**src/rtl/gray_sweep_ctrl.sv**
```systemverilog
// gray_sweep_ctrl: walks the 4-bit drive vector of the binary-to-Gray converter
// through all 16 codes, holds each one for SETTLE cycles, then checks the
// converter output against the expected Gray code. It counts mismatches,
// records the first failing code and reports pass/fail with a one-cycle DONE.
// Optional build macro GSC_STEP_EN: adds the STEP input and a HOLD state so
// the sweep advances to the next code only on a STEP request.
module gray_sweep_ctrl #(
  parameter int SETTLE = 2
) (
  input  logic       CLK,
  input  logic       RST,
  input  logic       START,
  input  logic       ABORT,
  input  logic [3:0] G_IN,
  output logic [3:0] VEC_OUT,
  output logic       BUSY,
  output logic       DONE,
  output logic       PASS,
  output logic [4:0] ERR_CNT,
  output logic       FIRST_ERR_VALID,
  output logic [3:0] FIRST_ERR_VEC
`ifdef GSC_STEP_EN
  ,
  input  logic       STEP
`endif
);

  typedef enum logic [2:0] {
    S_IDLE,
    S_SETTLE,
    S_CHECK,
    S_HOLD,
    S_FINISH
  } state_t;

  // Counter value on the last settle cycle; SETTLE is 1..15 so this fits 4 bits.
  localparam logic [3:0] SETTLE_LAST = 4'(SETTLE - 1);

  state_t     state;
  logic [3:0] cnt;
  logic       mismatch;
  logic [4:0] err_nxt;

  // Reflected binary code of the drive vector.
  function automatic logic [3:0] gray_of(input logic [3:0] b);
    return b ^ (b >> 1);
  endfunction

  // Mismatch counter step; holds at 16 so the 5-bit count can never wrap.
  function automatic logic [4:0] err_inc(input logic [4:0] c, input logic hit);
    if (hit && (c != 5'd16)) return c + 5'd1;
    return c;
  endfunction

  assign mismatch = (G_IN != gray_of(VEC_OUT));
  assign err_nxt  = err_inc(ERR_CNT, mismatch);

  // Sweep sequencer: state, drive vector, settle counter and result registers.
  always_ff @(posedge CLK) begin
    if (RST) begin
      state           <= S_IDLE;
      cnt             <= 4'd0;
      VEC_OUT         <= 4'd0;
      BUSY            <= 1'b0;
      DONE            <= 1'b0;
      PASS            <= 1'b0;
      ERR_CNT         <= 5'd0;
      FIRST_ERR_VALID <= 1'b0;
      FIRST_ERR_VEC   <= 4'd0;
    end else if (ABORT && (state != S_IDLE)) begin
      // Cancel: error count and first-error record stay frozen for inspection.
      state   <= S_IDLE;
      cnt     <= 4'd0;
      VEC_OUT <= 4'd0;
      BUSY    <= 1'b0;
      DONE    <= 1'b0;
      PASS    <= 1'b0;
    end else begin
      DONE <= 1'b0;
      unique case (state)
        S_IDLE: begin
          if (START && !ABORT) begin
            state           <= S_SETTLE;
            cnt             <= 4'd0;
            VEC_OUT         <= 4'd0;
            BUSY            <= 1'b1;
            PASS            <= 1'b0;
            ERR_CNT         <= 5'd0;
            FIRST_ERR_VALID <= 1'b0;
            FIRST_ERR_VEC   <= 4'd0;
          end
        end

        S_SETTLE: begin
          cnt <= cnt + 4'd1;
          if (cnt == SETTLE_LAST) state <= S_CHECK;
        end

        S_CHECK: begin
          ERR_CNT <= err_nxt;
          if (mismatch && !FIRST_ERR_VALID) begin
            FIRST_ERR_VALID <= 1'b1;
            FIRST_ERR_VEC   <= VEC_OUT;
          end
          if (VEC_OUT == 4'd15) begin
            // Last code: the final check's result is folded into PASS.
            state <= S_FINISH;
            DONE  <= 1'b1;
            PASS  <= (err_nxt == 5'd0);
          end else begin
`ifdef GSC_STEP_EN
            state <= S_HOLD;
`else
            VEC_OUT <= VEC_OUT + 4'd1;
            cnt     <= 4'd0;
            state   <= S_SETTLE;
`endif
          end
        end

`ifdef GSC_STEP_EN
        S_HOLD: begin
          if (STEP) begin
            VEC_OUT <= VEC_OUT + 4'd1;
            cnt     <= 4'd0;
            state   <= S_SETTLE;
          end
        end
`endif

        S_FINISH: begin
          state <= S_IDLE;
          BUSY  <= 1'b0;
        end

        default: begin
          state <= S_IDLE;
          BUSY  <= 1'b0;
        end
      endcase
    end
  end

endmodule
```
**config.mk**
```make
export PLATFORM = asap7
export DESIGN_NAME = gray_sweep_ctrl
export DESIGN_NICKNAME = d
export VERILOG_FILES = /design/src/rtl/gray_sweep_ctrl.sv
export SDC_FILE = /design/constraint.sdc
export NUM_CORES = 1
export LEC_CHECK = 0
export BUFFER_PORTS_ARGS = -buffer_cell BUFx2_ASAP7_75t_R
export CORE_MARGIN = 2
export CORE_UTILIZATION = 50
export CORNER = TC
export DETAILED_ROUTE_END_ITERATION = 12
export PLACE_DENSITY = 0.73
export SLEW_MARGIN = 20
export SYNTH_ARGS = -nofsm -noshare
export SYNTH_HDL_FRONTEND = slang
export SYNTH_SLANG_ARGS = --single-unit
export TNS_END_PERCENT = 1
```
**constraint.sdc**
```tcl
# times in ps, capacitances in fF
create_clock -name CLK -period 360 [get_ports CLK]
set_clock_uncertainty 20 [all_clocks]
set_input_delay 54 -clock CLK [delete_from_list [all_inputs] [get_ports CLK]]
set_output_delay 54 -clock CLK [all_outputs]
set_load 3 [all_outputs]
```
**asap7_excerpts/config.mk**
```make
# From asap7/config.mk (excerpt)
# A value set with ?= is a default, which the design's own settings replace.
export DONT_USE_CELLS          = *x1p*_ASAP7* *xp*_ASAP7*
export DONT_USE_CELLS          += SDF* ICG*
export IO_PLACER_H             ?= M4
export IO_PLACER_V             ?= M5
export MIN_ROUTING_LAYER       ?= M2
export MIN_CLK_ROUTING_LAYER   ?= M4
export MAX_ROUTING_LAYER       ?= M7
```
**asap7_excerpts/tech.lef**
```lef
# From asap7/lef/asap7_tech_1x_201209.lef (excerpt)
LAYER M1
  TYPE ROUTING ;
  DIRECTION VERTICAL ;
  PITCH 0.036 ;
  WIDTH 0.018 ;
END M1
LAYER M2
  TYPE ROUTING ;
  DIRECTION HORIZONTAL ;
  WIDTH 0.018 ;
  PITCH 0.045 0.036 ;
END M2
LAYER M3
  TYPE ROUTING ;
  DIRECTION VERTICAL ;
  PITCH 0.036 ;
  WIDTH 0.018 ;
END M3
LAYER M4
  TYPE ROUTING ;
  DIRECTION HORIZONTAL ;
  PITCH 0.048 ;
  WIDTH 0.024 ;
END M4
LAYER M5
  TYPE ROUTING ;
  DIRECTION VERTICAL ;
  PITCH 0.048 ;
  WIDTH 0.024 ;
END M5
LAYER M6
  TYPE ROUTING ;
  DIRECTION HORIZONTAL ;
  PITCH 0.064 ;
  WIDTH 0.032 ;
END M6
LAYER M7
  TYPE ROUTING ;
  DIRECTION VERTICAL ;
  PITCH 0.064 ;
  WIDTH 0.032 ;
  TYPE ROUTING ;
  DIRECTION VERTICAL ;
END M7
# From asap7/lef/asap7sc7p5t_28_R_1x_220121a.lef (excerpt)
SITE asap7sc7p5t
  CLASS CORE ;
  SIZE 0.054 BY 0.270 ;
END asap7sc7p5t
```
**asap7_excerpts/setRC.tcl**
```tcl
# From asap7/setRC.tcl (excerpt)
# kohm/um and fF/um, for estimates until the routed wires are extracted.
set_layer_rc -layer M2 -resistance 4.62311E-02 -capacitance 1.84542E-01
set_layer_rc -layer M3 -resistance 3.63251E-02 -capacitance 1.53955E-01
set_layer_rc -layer M4 -resistance 2.03083E-02 -capacitance 1.89434E-01
set_layer_rc -layer M5 -resistance 1.93005E-02 -capacitance 1.71593E-01
set_layer_rc -layer M6 -resistance 1.18619E-02 -capacitance 1.76146E-01
set_layer_rc -layer M7 -resistance 1.25311E-02 -capacitance 1.47030E-01
set_wire_rc -signal -resistance 3.23151E-02 -capacitance 1.73323E-01
set_wire_rc -clock -resistance 5.13971E-02 -capacitance 1.44549E-01
```
**asap7_excerpts/cells.lib**
```liberty
/* Excerpt of the cell library that the flow read, with its values unchanged. Cells: for some kinds
   of gate, the type with the most total area after synthesis of the first run. Some cells of the
   worst setup path after synthesis of the first run are included. Some of that path's arcs have
   their delay table, with only the index points near the path's slews and loads. Further tables are
   examples, with their first few index points only. All files have the units and conditions of the
   first. Everything else is left out. */
/* asap7/lib/NLDM/asap7sc7p5t_AO_RVT_TT_nldm_211120.lib.gz */
library (asap7sc7p5t_AO_RVT_TT_nldm_211120) {
  delay_model : table_lookup;
  capacitive_load_unit (1,ff);
  leakage_power_unit : "1pW";
  time_unit : "1ps";
  voltage_unit : "1V";
  nom_temperature : 25;
  nom_voltage : 0.7;
  operating_conditions (PVT_0P7V_25C) {
    process : 1;
    temperature : 25;
    voltage : 0.7;
  }
  lu_table_template (delay_template_7x7_x1) {
    variable_1 : input_net_transition;
    variable_2 : total_output_net_capacitance;
  }
  cell (AO21x1_ASAP7_75t_R) {
    area : 0.08748;
    leakage_power () {
      value : 121.333;
    }
    pin (Y) {
      direction : output;
      function : "(A1 * A2) + (B)";
      timing () {
        related_pin : "A2";
        timing_sense : positive_unate;
        timing_type : combinational;
        cell_fall (delay_template_7x7_x1) {
          index_1 ("10, 20");
          index_2 ("2.88, 5.76");
          values ( \
            "28.467, 38.1198", \
            "31.5679, 41.2373" \
          );
        }
      }
    }
    pin (A1) {
      direction : input;
      capacitance : 0.556025;
      rise_capacitance : 0.556025;
      fall_capacitance : 0.547479;
    }
    pin (A2) {
      direction : input;
      capacitance : 0.57002;
      rise_capacitance : 0.57002;
      fall_capacitance : 0.56961;
    }
    pin (B) {
      direction : input;
      capacitance : 0.570737;
      rise_capacitance : 0.56451;
      fall_capacitance : 0.570737;
    }
  }
}
/* asap7/lib/NLDM/asap7sc7p5t_INVBUF_RVT_TT_nldm_220122.lib.gz */
library (asap7sc7p5t_INVBUF_RVT_TT_nldm_211120) {
  cell (INVx1_ASAP7_75t_R) {
    area : 0.04374;
    leakage_power () {
      value : 51.1588;
    }
    pin (Y) {
      direction : output;
      function : "!A";
    }
    pin (A) {
      direction : input;
      capacitance : 0.619928;
      rise_capacitance : 0.619928;
      fall_capacitance : 0.619647;
    }
  }
}
/* asap7/lib/NLDM/asap7sc7p5t_SEQ_RVT_TT_nldm_220123.lib */
library (asap7sc7p5t_SEQ_RVT_TT_nldm_220123) {
  lu_table_template (delay_template_7x7) {
    variable_1 : input_net_transition;
    variable_2 : total_output_net_capacitance;
  }
  power_lut_template (passive_power_template_7x1) {
    variable_1 : input_transition_time;
  }
  cell (DFFHQNx1_ASAP7_75t_R) {
    area : 0.2916;
    leakage_power () {
      value : 229.737;
    }
    pin (QN) {
      direction : output;
      function : "IQN";
      timing () {
        related_pin : "CLK";
        timing_sense : non_unate;
        timing_type : rising_edge;
        cell_fall (delay_template_7x7) {
          index_1 ("5, 10");
          index_2 ("2.88, 5.76, 11.52");
          values ( \
            "58.9449, 71.3712, 92.0028", \
            "60.6831, 73.1098, 93.7363" \
          );
        }
      }
    }
    pin (CLK) {
      direction : input;
      capacitance : 0.474736;
      rise_capacitance : 0.474467;
      fall_capacitance : 0.474736;
      internal_power () {
        when : "(!D * !QN)";
        fall_power (passive_power_template_7x1) {
          index_1 ("5, 10, 20");
          values ( \
            "0.573837, 0.570405, 0.564506" \
          );
        }
      }
    }
    pin (D) {
      direction : input;
      capacitance : 0.558822;
      rise_capacitance : 0.558822;
      fall_capacitance : 0.555706;
    }
    ff (IQN,IQNN) {
      clocked_on : "CLK";
      next_state : "!D";
    }
  }
}
/* asap7/lib/NLDM/asap7sc7p5t_SIMPLE_RVT_TT_nldm_211120.lib.gz */
library (asap7sc7p5t_SIMPLE_RVT_TT_nldm_211120) {
  lu_table_template (delay_template_7x7_x1) {
    variable_1 : input_net_transition;
    variable_2 : total_output_net_capacitance;
  }
  cell (AND2x2_ASAP7_75t_R) {
    area : 0.08748;
    pin (Y) {
      direction : output;
      function : "(A * B)";
      timing () {
        related_pin : "B";
        timing_sense : positive_unate;
        timing_type : combinational;
        cell_rise (delay_template_7x7_x1) {
          index_1 ("5, 10");
          index_2 ("1.44, 2.88");
          values ( \
            "19.3874, 22.9997", \
            "21.042, 24.6474" \
          );
        }
      }
    }
    pin (A) {
      direction : input;
      capacitance : 0.483326;
      rise_capacitance : 0.483326;
      fall_capacitance : 0.470103;
    }
    pin (B) {
      direction : input;
      capacitance : 0.526322;
      rise_capacitance : 0.526025;
      fall_capacitance : 0.526322;
    }
  }
  cell (AND3x1_ASAP7_75t_R) {
    area : 0.08748;
    leakage_power () {
      value : 100.76;
    }
    pin (Y) {
      direction : output;
      function : "(A * B * C)";
    }
    pin (A) {
      direction : input;
      capacitance : 0.589755;
      rise_capacitance : 0.589102;
      fall_capacitance : 0.589755;
    }
    pin (B) {
      direction : input;
      capacitance : 0.553015;
      rise_capacitance : 0.553015;
      fall_capacitance : 0.541101;
    }
    pin (C) {
      direction : input;
      capacitance : 0.55229;
      rise_capacitance : 0.55229;
      fall_capacitance : 0.539277;
    }
  }
  cell (NAND2x1_ASAP7_75t_R) {
    area : 0.08748;
    pin (Y) {
      direction : output;
      function : "(!A) + (!B)";
      timing () {
        related_pin : "B";
        timing_sense : negative_unate;
        timing_type : combinational;
        cell_rise (delay_template_7x7_x1) {
          index_1 ("20, 40");
          index_2 ("1.44, 2.88, 5.76");
          values ( \
            "16.7799, 22.6515, 34.1504", \
            "22.5123, 29.8862, 41.8162" \
          );
        }
      }
    }
    pin (A) {
      direction : input;
      capacitance : 0.990183;
      rise_capacitance : 0.990183;
      fall_capacitance : 0.953971;
    }
    pin (B) {
      direction : input;
      capacitance : 0.990331;
      rise_capacitance : 0.988843;
      fall_capacitance : 0.990331;
    }
  }
  cell (OR3x1_ASAP7_75t_R) {
    area : 0.08748;
    pin (Y) {
      direction : output;
      function : "(A) + (B) + (C)";
      timing () {
        related_pin : "C";
        timing_sense : positive_unate;
        timing_type : combinational;
        cell_fall (delay_template_7x7_x1) {
          index_1 ("20, 40, 80");
          index_2 ("0.72, 1.44, 2.88");
          values ( \
            "31.1625, 34.7543, 40.6799", \
            "34.8504, 38.4776, 44.4442", \
            "40.131, 43.9123, 50.0861" \
          );
        }
      }
    }
    pin (A) {
      direction : input;
      capacitance : 0.591509;
      rise_capacitance : 0.591509;
      fall_capacitance : 0.589412;
    }
    pin (B) {
      direction : input;
      capacitance : 0.553062;
      rise_capacitance : 0.541743;
      fall_capacitance : 0.553062;
    }
    pin (C) {
      direction : input;
      capacitance : 0.553348;
      rise_capacitance : 0.540973;
      fall_capacitance : 0.553348;
    }
  }
}
```
Word-level counts from Yosys, hierarchy flattened:

Cells that the tools add are included.

* equality and inequality tests: 11
* reduce and logical (&&, ||, !) cells: 21
* div/mod/pow operators: 0
* shift operators: 0
* multiplexer cells: 24
* $lt $le $gt $ge: 0
* multiply operators: 0
* $add $sub $neg: 3
* bitwise gates (word level): 4

Operators by type and width (number)
* $mux W4: 4
* $pmux W4 S2: 2
* $mux W5: 3
* $pmux W4 S3: 1
* $reduce_and A3 Y1: 4
* $ne A2 B2 Y1 const B: 5
* $pmux W5 S2: 1
* $mux W3: 3
* $pmux W3 S3: 1
* $add A4 B1 Y4 const B: 2
* $mux W1: 6
* $pmux W1 S2: 3
* $reduce_bool A3 Y1: 2
* $add A5 B1 Y5 const B: 1
* $logic_not A5 Y1: 1
* $ne A5 B5 Y1 const B: 1
* $eq A4 B1 Y1 const B: 1
* $eq A4 B4 Y1 const B: 1
* $logic_and A1 B1 Y1: 4
* $ne A4 B4 Y1: 1
* $reduce_and A2 Y1: 2
* $reduce_and A4 Y1: 1
* $reduce_or A2 Y1: 2
* $xor A4 B3 Y4: 1
* other kinds (7): 10

* RAM bits: 0
* latch bits: 0
* word-level logic and storage cells: 72
* output and inout port bits: 17
* memories kept: 0
* bits in read-only memories: 0
* flip-flop bits (word level): 24

Logic depth before layout (Yosys ltp):

Gate-level depths: netlist of the first run.

* depth after elaboration: 8
* depth in mapped cells: 8

Least setup slack after synthesis of the first run:

OpenSTA, ideal clock, no wires.

* path kind: reg2reg
* start: reg VEC_OUT[2]
* end: reg FIRST_ERR_VEC[2]
* path buffers: 0
* cell stages (with the launch flop): 8
* path slack: 46.6 ps
* clock period less this slack: 313.4 ps
* setup time: 18.0 ps
* arrival time: 275.3 ps
* data required time: 322.0 ps
* cells stage by stage: DFFHQNx1 -> XNOR2x1 -> OR3x1 -> AO22x2 -> AO21x1 -> NAND2x1 -> AO21x1 -> AND2x2

* longest elaborated chain between the ends: 5
* elaborated cells between the ends (all ways): 7
* those cells by class: 2 x eq/ne; 2 x mux; 1 x bitwise; 2 x reduce/logical

RTL lines
* start, declared: line 15 `output logic [3:0] VEC_OUT,`
* start signal, assigned: line 114 `VEC_OUT <= VEC_OUT + 4'd1;`
* $xor A4 B3 Y4: line 46 `return b ^ (b >> 1);`
* $ne A4 B4 Y1: line 55 `assign mismatch = (G_IN != gray_of(VEC_OUT));`
* $logic_and A1 B1 Y1: line 101 `if (mismatch && !FIRST_ERR_VALID) begin`
* $ne A2 B2 Y1 (no source line)
* $reduce_and A4 Y1 (no source line)
* end signal, assigned: line 69 `FIRST_ERR_VEC <= 4'd0;`
* end signal, assigned: line 90 `FIRST_ERR_VEC <= 4'd0;`
* end signal, assigned: line 103 `FIRST_ERR_VEC <= VEC_OUT;`
* end, declared: line 21 `output logic [3:0] FIRST_ERR_VEC`

Parallel ways exist; a longest one is shown, timed or not. The select of a mux whose other input is x is not followed.
A chain may end at the register's enable or synchronous reset.

Final worst setup path of the first run:

Ends and elaborated chain as after synthesis.

Cells and area after synthesis of the first run, for the excerpt's cell types:

Cells by type
* DFFHQNx1: number 24, area of all instances 6.998 um^2
* INVx1: number 26, area of all instances 1.137 um^2
* AO21x1: number 11, area of all instances 0.962 um^2
* AND3x1: number 10, area of all instances 0.875 um^2
* AND2x2: number 9, area of all instances 0.787 um^2
* NAND2x1: number 9, area of all instances 0.787 um^2
* OR3x1: number 9, area of all instances 0.787 um^2
* types not in the excerpt (22): number 66, area of all instances 7.654 um^2
* all cells: number 164, area of all instances 19.989 um^2

Slew, load and delay along the worst setup path after synthesis of the first run:

OpenSTA, ideal clock, no wires.

* path kind: reg2reg
* clock arrival at the launching flip-flop: 0.0 ps

Arc by arc
* DFFHQNx1: pins CLK->QN, edges rise->fall, input transition 0.0 ps, output load 5.20 fF, cell delay 67.2 ps
* XNOR2x1: pins A->Y, edges fall->fall, input transition 49.6 ps, output load 1.70 fF, cell delay 32.9 ps
* OR3x1: pins C->Y, edges fall->fall, input transition 22.0 ps, output load 2.64 fF, cell delay 40.1 ps
* AO22x2: pins A1->Y, edges fall->fall, input transition 25.0 ps, output load 2.64 fF, cell delay 34.9 ps
* AO21x1: pins A2->Y, edges fall->fall, input transition 15.7 ps, output load 3.82 fF, cell delay 33.4 ps
* NAND2x1: pins B->Y, edges fall->rise, input transition 29.8 ps, output load 2.71 fF, cell delay 25.4 ps
* AO21x1: pins A2->Y, edges rise->rise, input transition 31.7 ps, output load 0.53 fF, cell delay 22.7 ps
* AND2x2: pins B->Y, edges rise->rise, input transition 10.0 ps, output load 0.56 fF, cell delay 18.8 ps

* arrival time: 275.3 ps
* data required time: 322.0 ps
* path slack: 46.6 ps

==> results of run 1 <==
[what timing repair did]
item / CTS / global route
setup endpoints to repair: 0 / 0
hold buffers: 1 / 0
endpoints found under the hold margin: 5 / 0
resized for setup: 0 / 0
[worst paths after layout]
kind                            to  slack [ps]  cells after the start
hold / removal    FIRST_ERR_VEC[3]          13                      3
setup reg to reg  FIRST_ERR_VEC[2]          24                      7
hold reg to reg         VEC_OUT[2]          44                      1
setup / recovery  FIRST_ERR_VEC[2]          24                      7
[power groups by stage]
| stage | clock network (mW) | registers, mW | logic [mW] |
|---|---|---|---|
| final | 0.0380 | 0.0818 | 0.0191 |
| after global routing | 0.0411 | 0.0819 | 0.0201 |
| after CTS | 0.0388 | 0.0818 | 0.0191 |
| after detailed placement | 0 | 0.0855 | 0.0189 |
| after global placement | 0 | 0.0855 | 0.0187 |
| after floorplan | 0 | 0.0848 | 0.0164 |
[worst register-to-register path: stages, from the launching register on]
cell and delay [ps]:
DFFHQNx1 83, XNOR2x1 35, OR3x1 42, AO22x2 38, AO21x1 36, NAND2x1 29
AO21x1 25, AND2x2 19
[cell usage after synthesis]
master	number
AND2x2	9
AND3x1	10
AND4x1	6
AND5x1	1
AO21x1	11
AO221x1	3
AO22x1	1
AO22x2	1
AO32x1	1
AOI21x1	6
AOI22x1	2
BUFx2	5
BUFx6f	1
DFFHQNx1	24
INVx1	26
INVx2	1
NAND2x1	9
NAND3x1	2
NOR2x1	6
OA211x2	5
OA21x2	5
OAI21x1	2
OAI22x1	3
OR2x2	4
OR3x1	9
OR4x1	4
XNOR2x1	3
XNOR2x2	3
XOR2x2	1
[metal layers]
layer / wire, um / global-route usage / vias to the layer above / share of wire
M7: 0 / 0 / - / 0
M6: 0 / 0 / 0 / 0
M5: 13 / 0.0191 / 0 / 0.034
M4: 38 / 0.0186 / 12 / 0.099
M3: 168 / 0.0732 / 89 / 0.44
M2: 162 / 0.102 / 792 / 0.42
M1: - / - / 607 / -
[state kept, by name, indices dropped and copies added, names as in the netlist]
register	flops
FIRST_ERR_VALID	1
FIRST_ERR_VEC	4
state	3
VEC_OUT	4
cnt	4
DONE	1
BUSY	1
PASS	1
ERR_CNT	5
[through the flow]
step / hold slack, ps / utilization / std cells / power (mW)
finish: 13.4 / 0.618 / 232 / 0.139
global route: 12.4 / 0.618 / 232 / 0.143
CTS: 13.4 / 0.618 / 232 / 0.140
detailed placement: 45.5 / 0.607 / 227 / 0.104
global placement: 46.4 / 0.607 / 227 / 0.104
floorplan: 39.1 / - / 164 / 0.101
[layout make-up]
class,count,area share
clock buffers,4,0.0146
flip-flops and latches,24,0.304
multi-input cells,107,0.490
inverters,27,0.0520
well taps,44,0.0558
repair buffers,26,0.0830
[cells by family after synthesis]
family / Yosys count
flops: 24
xor+xnor: 7
compound gates: 40
simple gates: 60
buf+inv: 33
==> flow_metrics.env, run 1 <==
export IMPL_status="completed"
export IMPL_worstSetupStartpoint="VEC_OUT[2]"
export IMPL_path_cells="XNOR2x1 > OR3x1 > AO22x2 > AO21x1 > NAND2x1 > AO21x1 > AND2x2"
export IMPL_p_comb_frac=0.137
export IMPL_die_h_um=10.3
export IMPL_grt_start_max_net_pins=14
export IMPL_yosysWarnings=1
export IMPL_crit_arrival_ps=357
export IMPL_yosysSeqAreaShare=0.350
export IMPL_pwr_share_clk=0.274
export IMPL_syn_nets=172
export IMPL_drc=0
export IMPL_via_per_inst=6.47
export IMPL_vias=1500
export IMPL_crit_slowest_cell="DFFHQNx1"
export IMPL_sw_frac_of_total=0.264
export IMPL_cp_data_required_time_ps=381
export IMPL_areaGrowthSynthToFinish_pct=15.1
export IMPL_nets=197
export IMPL_critPathMaxFanout=6
export IMPL_synthSimpleGateAreaFrac=0.279
export IMPL_tightest_slew_ps=72.6
export IMPL_grt_pass1_wl_um=613
export IMPL_io_buffer_count=24
export IMPL_hp_class="primary input to flip-flop"
export IMPL_die_area_um2=107
export IMPL_dp_hpwl_um=305
export IMPL_final_setup_tns_ps=0
export IMPL_hold_path_startpoint="RST"
export IMPL_cts_sinks=24
export IMPL_cts_root_buf="BUFx2"
export IMPL_hold_viol=0
export IMPL_seq_power_share=0.589
export IMPL_grtUsageTotal=0.0434
export IMPL_synth_xor_area_frac=0.0584
export IMPL_rows=22
export IMPL_fill_cells=211
export IMPL_synth_compound_area_frac=0.228
export IMPL_fin_crit_ps=336
export IMPL_rsz0062_at_grt="no"
export IMPL_peakVddDrop_mv=2.58
export IMPL_syn_area_um2=20.0
export IMPL_io_pins=25
export IMPL_drt_total_wl_um=382
export IMPL_slew_violations=0
export IMPL_slew_limit_headroom=0.773
export IMPL_overflow=0
export IMPL_coreArea_um2=37.2
export IMPL_critPathCaptureType="flip-flop"
export IMPL_multi_input_area_um2=11.3
export IMPL_clock_latency_ps=50
export IMPL_synth_top_area_cell="DFFHQNx1"
export IMPL_ys_top_cells_by_area="DFFHQNx1 (35%), INVx1 (5.7%), AO21x1 (4.8%), AND3x1 (4.4%), AND2x2 (3.9%)"
export IMPL_worstSetupStartpointType="flip-flop"
export IMPL_wl_per_cell_um=1.65
export IMPL_cts_max_path_buffers=2
export IMPL_regArea_um2=7.00
export IMPL_maxCapViolCount=0
export IMPL_gp_congestion=0.497
export IMPL_power_switching_mw=0.0367
export IMPL_path_class="flip-flop to flip-flop"
export IMPL_r2r_start="VEC_OUT[2]"
export IMPL_finalCritPeriodShare=0.932
export IMPL_synth_fa_ha_area_frac=0
export IMPL_crit_family="compound AO/OA/AOI/OAI gates"
export IMPL_place_area_um2=22.6
export IMPL_synth_avg_cell_area_um2=0.122
export IMPL_die_w_um=10.3
export IMPL_critPathMaxStageDelay_ps=83
export IMPL_numCtsBuffers=3
export IMPL_netlist_instances=164
export IMPL_clk_pin_slew_ps=42
export IMPL_layout_commonest_cell="BUFx2"
export IMPL_crit_top_cell="AO21x1"
export IMPL_synth_distinct_cells=29
export IMPL_drive_above_1_share=0.314
export IMPL_timing_fmax_ghz=2.98
export IMPL_p_leak_nw=21.1
export IMPL_setup_slack_ps=24.5
export IMPL_ant_nets=0
export IMPL_grt_pass1_vias=1323
export IMPL_preCtsSetupSlack_ps=28.2
export IMPL_cts_tree="done"
export IMPL_stdcell_area_um2=23.0
export IMPL_yosysTopAreaCellShare=0.350
export IMPL_power_density_mw_per_mm2=6040
export IMPL_initialDrtViolationCount=20
export IMPL_synth_comb_area_leader="simple AND/OR/NAND/NOR gates"
export IMPL_drtPass1Iterations=3
export IMPL_crit_buf_inv=0
export IMPL_setup_viol=0
export IMPL_ys_ff_latch=24
export IMPL_antenna_cells=0
export IMPL_cts_max_level=1
export IMPL_cts_setup_buffers=0
export IMPL_final_cell_mix="BUFx2 (28), INVx1 (26), DFFHQNx1 (24)"
export IMPL_power_internal_mw=0.102
export IMPL_initial_core_util=0.537
(Power assumes the default switching activity.)
==> inputs of run 2 (changes only) <==
Settings changed: PLACE_DENSITY 0.73 to unset, PLACE_DENSITY_LB_ADDON set to 0.3, SKIP_LAST_GASP set to 1.
==> flow_metrics.env, run 2 (synthesis gave the netlist of run 1 again) <==
export IMPL_coreArea_um2=37.2
export IMPL_fin_crit_ps=334
export IMPL_reg2regPathDepth=7
export IMPL_initialDrtViolationCount=58
export IMPL_die_area_um2=107
export IMPL_timing_fmax_ghz=3.00
export IMPL_critPathMaxFanout=6
export IMPL_cts_root_buf="BUFx2"
export IMPL_hold_viol=0
export IMPL_numCtsBuffers=3
export IMPL_io_buffer_count=24
export IMPL_overflow=0
export IMPL_antenna_cells=0
export IMPL_cp_endpoint="FIRST_ERR_VEC[2]"
export IMPL_grt_pass1_vias=1314
export IMPL_setup_viol=0
export IMPL_worstSetupStartpointType="flip-flop"
export IMPL_power_mw=0.136
export IMPL_drc=0
export IMPL_reg2reg_slack_ps=26
export IMPL_vias=1485
export IMPL_path_class="flip-flop to flip-flop"
export IMPL_worstReg2RegEnd="FIRST_ERR_VEC[2]"
export IMPL_use_m2=0.105
export IMPL_layout_commonest_cell="BUFx2"
export IMPL_io_pins=25
export IMPL_p_leak_nw=21.0
export IMPL_stdcell_area_um2=23.0
export IMPL_grt_start_max_net_pins=15
export IMPL_drtPass1Iterations=2
export IMPL_stdcell_count=232
export IMPL_drt_total_wl_um=376
export IMPL_r2r_start="VEC_OUT[2]"
export IMPL_worstSetupStartpoint="VEC_OUT[2]"
export IMPL_finalCritPeriodShare=0.927
export IMPL_placed_cells_incl_taps=227
export IMPL_regArea_um2=7.00
export IMPL_final_cell_mix="BUFx2 (28), INVx1 (26), DFFHQNx1 (24)"
export IMPL_areaGrowthSynthToFinish_pct=14.9
export IMPL_critPathCaptureType="flip-flop"
export IMPL_cts_tree="done"
export IMPL_largest_reg_flops=5
export IMPL_rows=22
export IMPL_preCtsSetupSlack_ps=30.4
export IMPL_place_area_um2=22.6
export IMPL_gp_congestion=0.492
export IMPL_hp_class="primary input to flip-flop"
export IMPL_fill_cells=210
export IMPL_hold_ws_ps=14.5
export IMPL_maxCapViolCount=0
export IMPL_cts_max_path_buffers=2
export IMPL_die_h_um=10.3
export IMPL_gr_max_usage_layer="M2"
export IMPL_cts_sinks=24
export IMPL_grt_pass1_wl_um=616
export IMPL_die_w_um=10.3
export IMPL_slew_violations=0
export IMPL_dp_hpwl_um=304
export IMPL_crit_arrival_ps=358
export IMPL_ant_nets=0
export IMPL_initial_core_util=0.537
export IMPL_status="completed"
export IMPL_drive_above_1_share=0.314
export IMPL_grtUsageTotal=0.0426
export IMPL_cts_max_level=1
export IMPL_setup_slack_ps=26.2
export IMPL_rsz0062_at_grt="no"
export IMPL_use_m4=0.0178
export IMPL_via_per_inst=6.40
export IMPL_grtUsagem3=0.0735
export IMPL_final_util=0.617
export IMPL_cp_data_required_time_ps=385
export IMPL_tightest_slew_ps=74.6
export IMPL_final_setup_tns_ps=0
export IMPL_cts_resized=0
export IMPL_multi_input_area_um2=11.3
export IMPL_clock_latency_ps=51
export IMPL_wl_per_cell_um=1.62
export IMPL_nets=197
export IMPL_clk_pin_slew_ps=45
export IMPL_regMostFlops="ERR_CNT"
export IMPL_peakVddDrop_mv=2.33
export IMPL_power_density_mw_per_mm2=5930
export IMPL_slew_limit_headroom=0.767
[run 2: cell types whose count changed in the layout (fill, tap and decap cells not counted), sizes merged]
cell / delta
BUF: -1
INV: +1
[run 2: report_power, final]
part | total [mW] | leakage (nW) | switching [mW] | internal, mW
Combinational | 0.0191 | 15.5 | 0.0108 | 0.00830
Sequential | 0.0818 | 5.27 | 0.00162 | 0.0802
Clock | 0.0353 | 0.281 | 0.0254 | 0.00988
[run 2: how the worst min path moves through the flow]
stage                          start               end  slack, ps  depth (start not counted)
final                            RST  FIRST_ERR_VEC[1]         14                          3
after global routing             RST  FIRST_ERR_VEC[3]         14                          3
after CTS                        RST  FIRST_ERR_VEC[1]         14                          3
after detailed placement  VEC_OUT[3]        VEC_OUT[2]         46                          1
after global placement    VEC_OUT[3]        VEC_OUT[2]         46                          1
after floorplan           VEC_OUT[3]        VEC_OUT[2]         39                          1
[run 2: critical path: stages (launching register included)]
cell	delay (ps)
DFFHQNx1	83
XNOR2x1	35
OR3x1	42
AO22x2	37
AO21x1	36
NAND2x1	30
AO21x1	25
AND2x2	19
[run 2: cell type report]
| class | count | share of cell area |
|---|---|---|
| clock buffer | 3 | 0.00952 |
| clock inverter | 1 | 0.00317 |
| inverter | 27 | 0.0521 |
| multi-input combinational | 107 | 0.491 |
| sequential | 24 | 0.305 |
| tap | 44 | 0.0559 |
| timing repair buffer | 26 | 0.0832 |
[run 2: what timing repair did]
action	in CTS	in global routing
setup buffers	0	0
endpoints found under the setup margin	0	0
hold buffers	1	0
hold endpoints to repair	3	0
[run 2: routing by layer]
| layer | part of all wire | up-vias | wire length (um) |
|---|---|---|---|
| M4 | 0.096 | 12 | 36 |
| M7 | 0 | - | 0 |
| M2 | 0.44 | 772 | 164 |
| M1 | - | 607 | - |
| M6 | 0 | 0 | 0 |
| M3 | 0.44 | 94 | 167 |
| M5 | 0.021 | 0 | 8 |
==> inputs of run 3 (changes only) <==
Settings changed: CORE_UTILIZATION 50 to 35.
==> flow_metrics.env, run 3 (synthesis gave the netlist of run 1 again) <==
export IMPL_status="completed"
export IMPL_path_class="flip-flop to flip-flop"
export IMPL_regMostFlops="ERR_CNT"
export IMPL_die_area_um2=134
export IMPL_initial_core_util=0.368
export IMPL_cp_data_required_time_ps=379
export IMPL_peakVddDrop_mv=1.46
export IMPL_p_leak_nw=21.0
export IMPL_grtUsageTotal=0.0344
export IMPL_io_buffer_count=24
export IMPL_coreArea_um2=54.3
export IMPL_drc=0
export IMPL_grt_start_max_net_pins=15
export IMPL_antenna_cells=0
export IMPL_clk_pin_slew_ps=46
export IMPL_grt_pass1_wl_um=609
export IMPL_maxCapViolCount=0
export IMPL_wl_per_cell_um=1.56
export IMPL_final_cell_mix="BUFx2 (28), INVx1 (26), DFFHQNx1 (24)"
export IMPL_cts_tree="done"
export IMPL_dp_hpwl_um=312
export IMPL_largest_reg_flops=5
export IMPL_rows=27
export IMPL_areaGrowthSynthToFinish_pct=16.3
export IMPL_die_h_um=11.6
export IMPL_hold_viol=0
export IMPL_setup_viol=0
export IMPL_cts_root_buf="BUFx2"
export IMPL_fill_cells=288
export IMPL_wl_m2_um=178
export IMPL_hp_class="primary input to flip-flop"
export IMPL_crit_arrival_ps=356
export IMPL_fin_crit_ps=337
export IMPL_critPathMaxFanout=6
export IMPL_vias=1442
export IMPL_slew_limit_headroom=0.761
export IMPL_worstSetupStartpointType="flip-flop"
export IMPL_numCtsBuffers=3
export IMPL_gp_congestion=0.514
export IMPL_power_mw=0.136
export IMPL_drive_above_1_share=0.314
export IMPL_wl_m3_um=153
export IMPL_nets=197
export IMPL_grt_pass1_vias=1247
export IMPL_critPathCaptureType="flip-flop"
export IMPL_rsz0062_at_grt="no"
export IMPL_io_pins=25
export IMPL_final_setup_tns_ps=0
export IMPL_drtPass1Iterations=4
export IMPL_timing_fmax_ghz=2.96
export IMPL_layout_commonest_cell="BUFx2"
export IMPL_cts_max_path_buffers=2
export IMPL_regArea_um2=7.00
export IMPL_drt_total_wl_um=378
export IMPL_multi_input_area_um2=11.3
export IMPL_power_density_mw_per_mm2=5860
export IMPL_finalCritPeriodShare=0.937
export IMPL_overflow=0
export IMPL_route_m4_wl_um=35
export IMPL_cts_sinks=24
export IMPL_tightest_slew_ps=76.5
export IMPL_initialDrtViolationCount=41
export IMPL_clock_latency_ps=52
export IMPL_via_per_inst=5.96
export IMPL_cts_max_level=1
export IMPL_die_w_um=11.6
export IMPL_slew_violations=0
export IMPL_ant_nets=0
==> run 3: cell counts in the layout (fill, tap and decap cells not counted) <==
Identical to the previous run, type by type.
==> run 3: report_power, final <==
part | total, mW | internal, mW | switching [mW] | leakage [nW]
clock | 0.0353 | 0.00987 | 0.0255 | 0.281
sequential | 0.0818 | 0.0802 | 0.00162 | 5.27
combinational | 0.0191 | 0.00830 | 0.0108 | 15.5
total | 0.136 | 0.0984 | 0.0379 | 21.0
==> run 3: worst paths after layout <==
kind | start | to | slack [ps] | depth (start not counted)
worst max-delay path | VEC_OUT[2] | FIRST_ERR_VEC[2] | 23 | 7
worst min register to register | VEC_OUT[3] | VEC_OUT[2] | 42 | 1
worst min-delay path | RST | FIRST_ERR_VEC[1] | 13 | 3
worst max register to register | VEC_OUT[2] | FIRST_ERR_VEC[2] | 23 | 7
==> run 3: layer usage <==
layer  up-vias  track usage  share of wire
M7           -            0              0
M6           0            0              0
M5           0       0.0109          0.032
M4          15       0.0148          0.093
M3          72       0.0579           0.40
M2         748       0.0852           0.47
M1         607            -              -
==> run 3: worst max-delay path, cell delays in order (launching register included) <==
cell	delay, ps
DFFHQNx1	83
XNOR2x1	34
OR3x1	41
AO22x2	37
AO21x1	35
NAND2x1	29
AO21x1	25
AND2x2	19
==> run 3: area by class of cell <==
| class | instances | share of cell area |
|---|---|---|
| sequential | 24 | 0.301 |
| timing repair buffer | 26 | 0.0821 |
| inverter | 27 | 0.0514 |
| multi-input combinational | 107 | 0.485 |
| clock buffer | 3 | 0.00940 |
| tap | 54 | 0.0677 |
| clock inverter | 1 | 0.00313 |
==> run 3: per-stage QoR <==
step           area [um^2]  cells  hold slack, ps  utilization  setup WS [ps]
6_report              23.3    242            13.4        0.428           22.7
2_1_floorplan         20.0    164            39.1            -           46.6
4_1_cts               23.3    242            12.5        0.428           24.2
3_3_place_gp          22.9    237            44.4        0.421           33.6
3_5_place_dp          22.9    237            44.1        0.421           30.3
5_1_grt               23.3    242            12.8        0.428           15.4
==> run 3: what timing repair did <==
action / CTS / global route
setup buffers: 0 / 0
hold buffers: 1 / 0
gates resized for setup: 0 / 0
endpoints found under the hold margin: 5 / 0
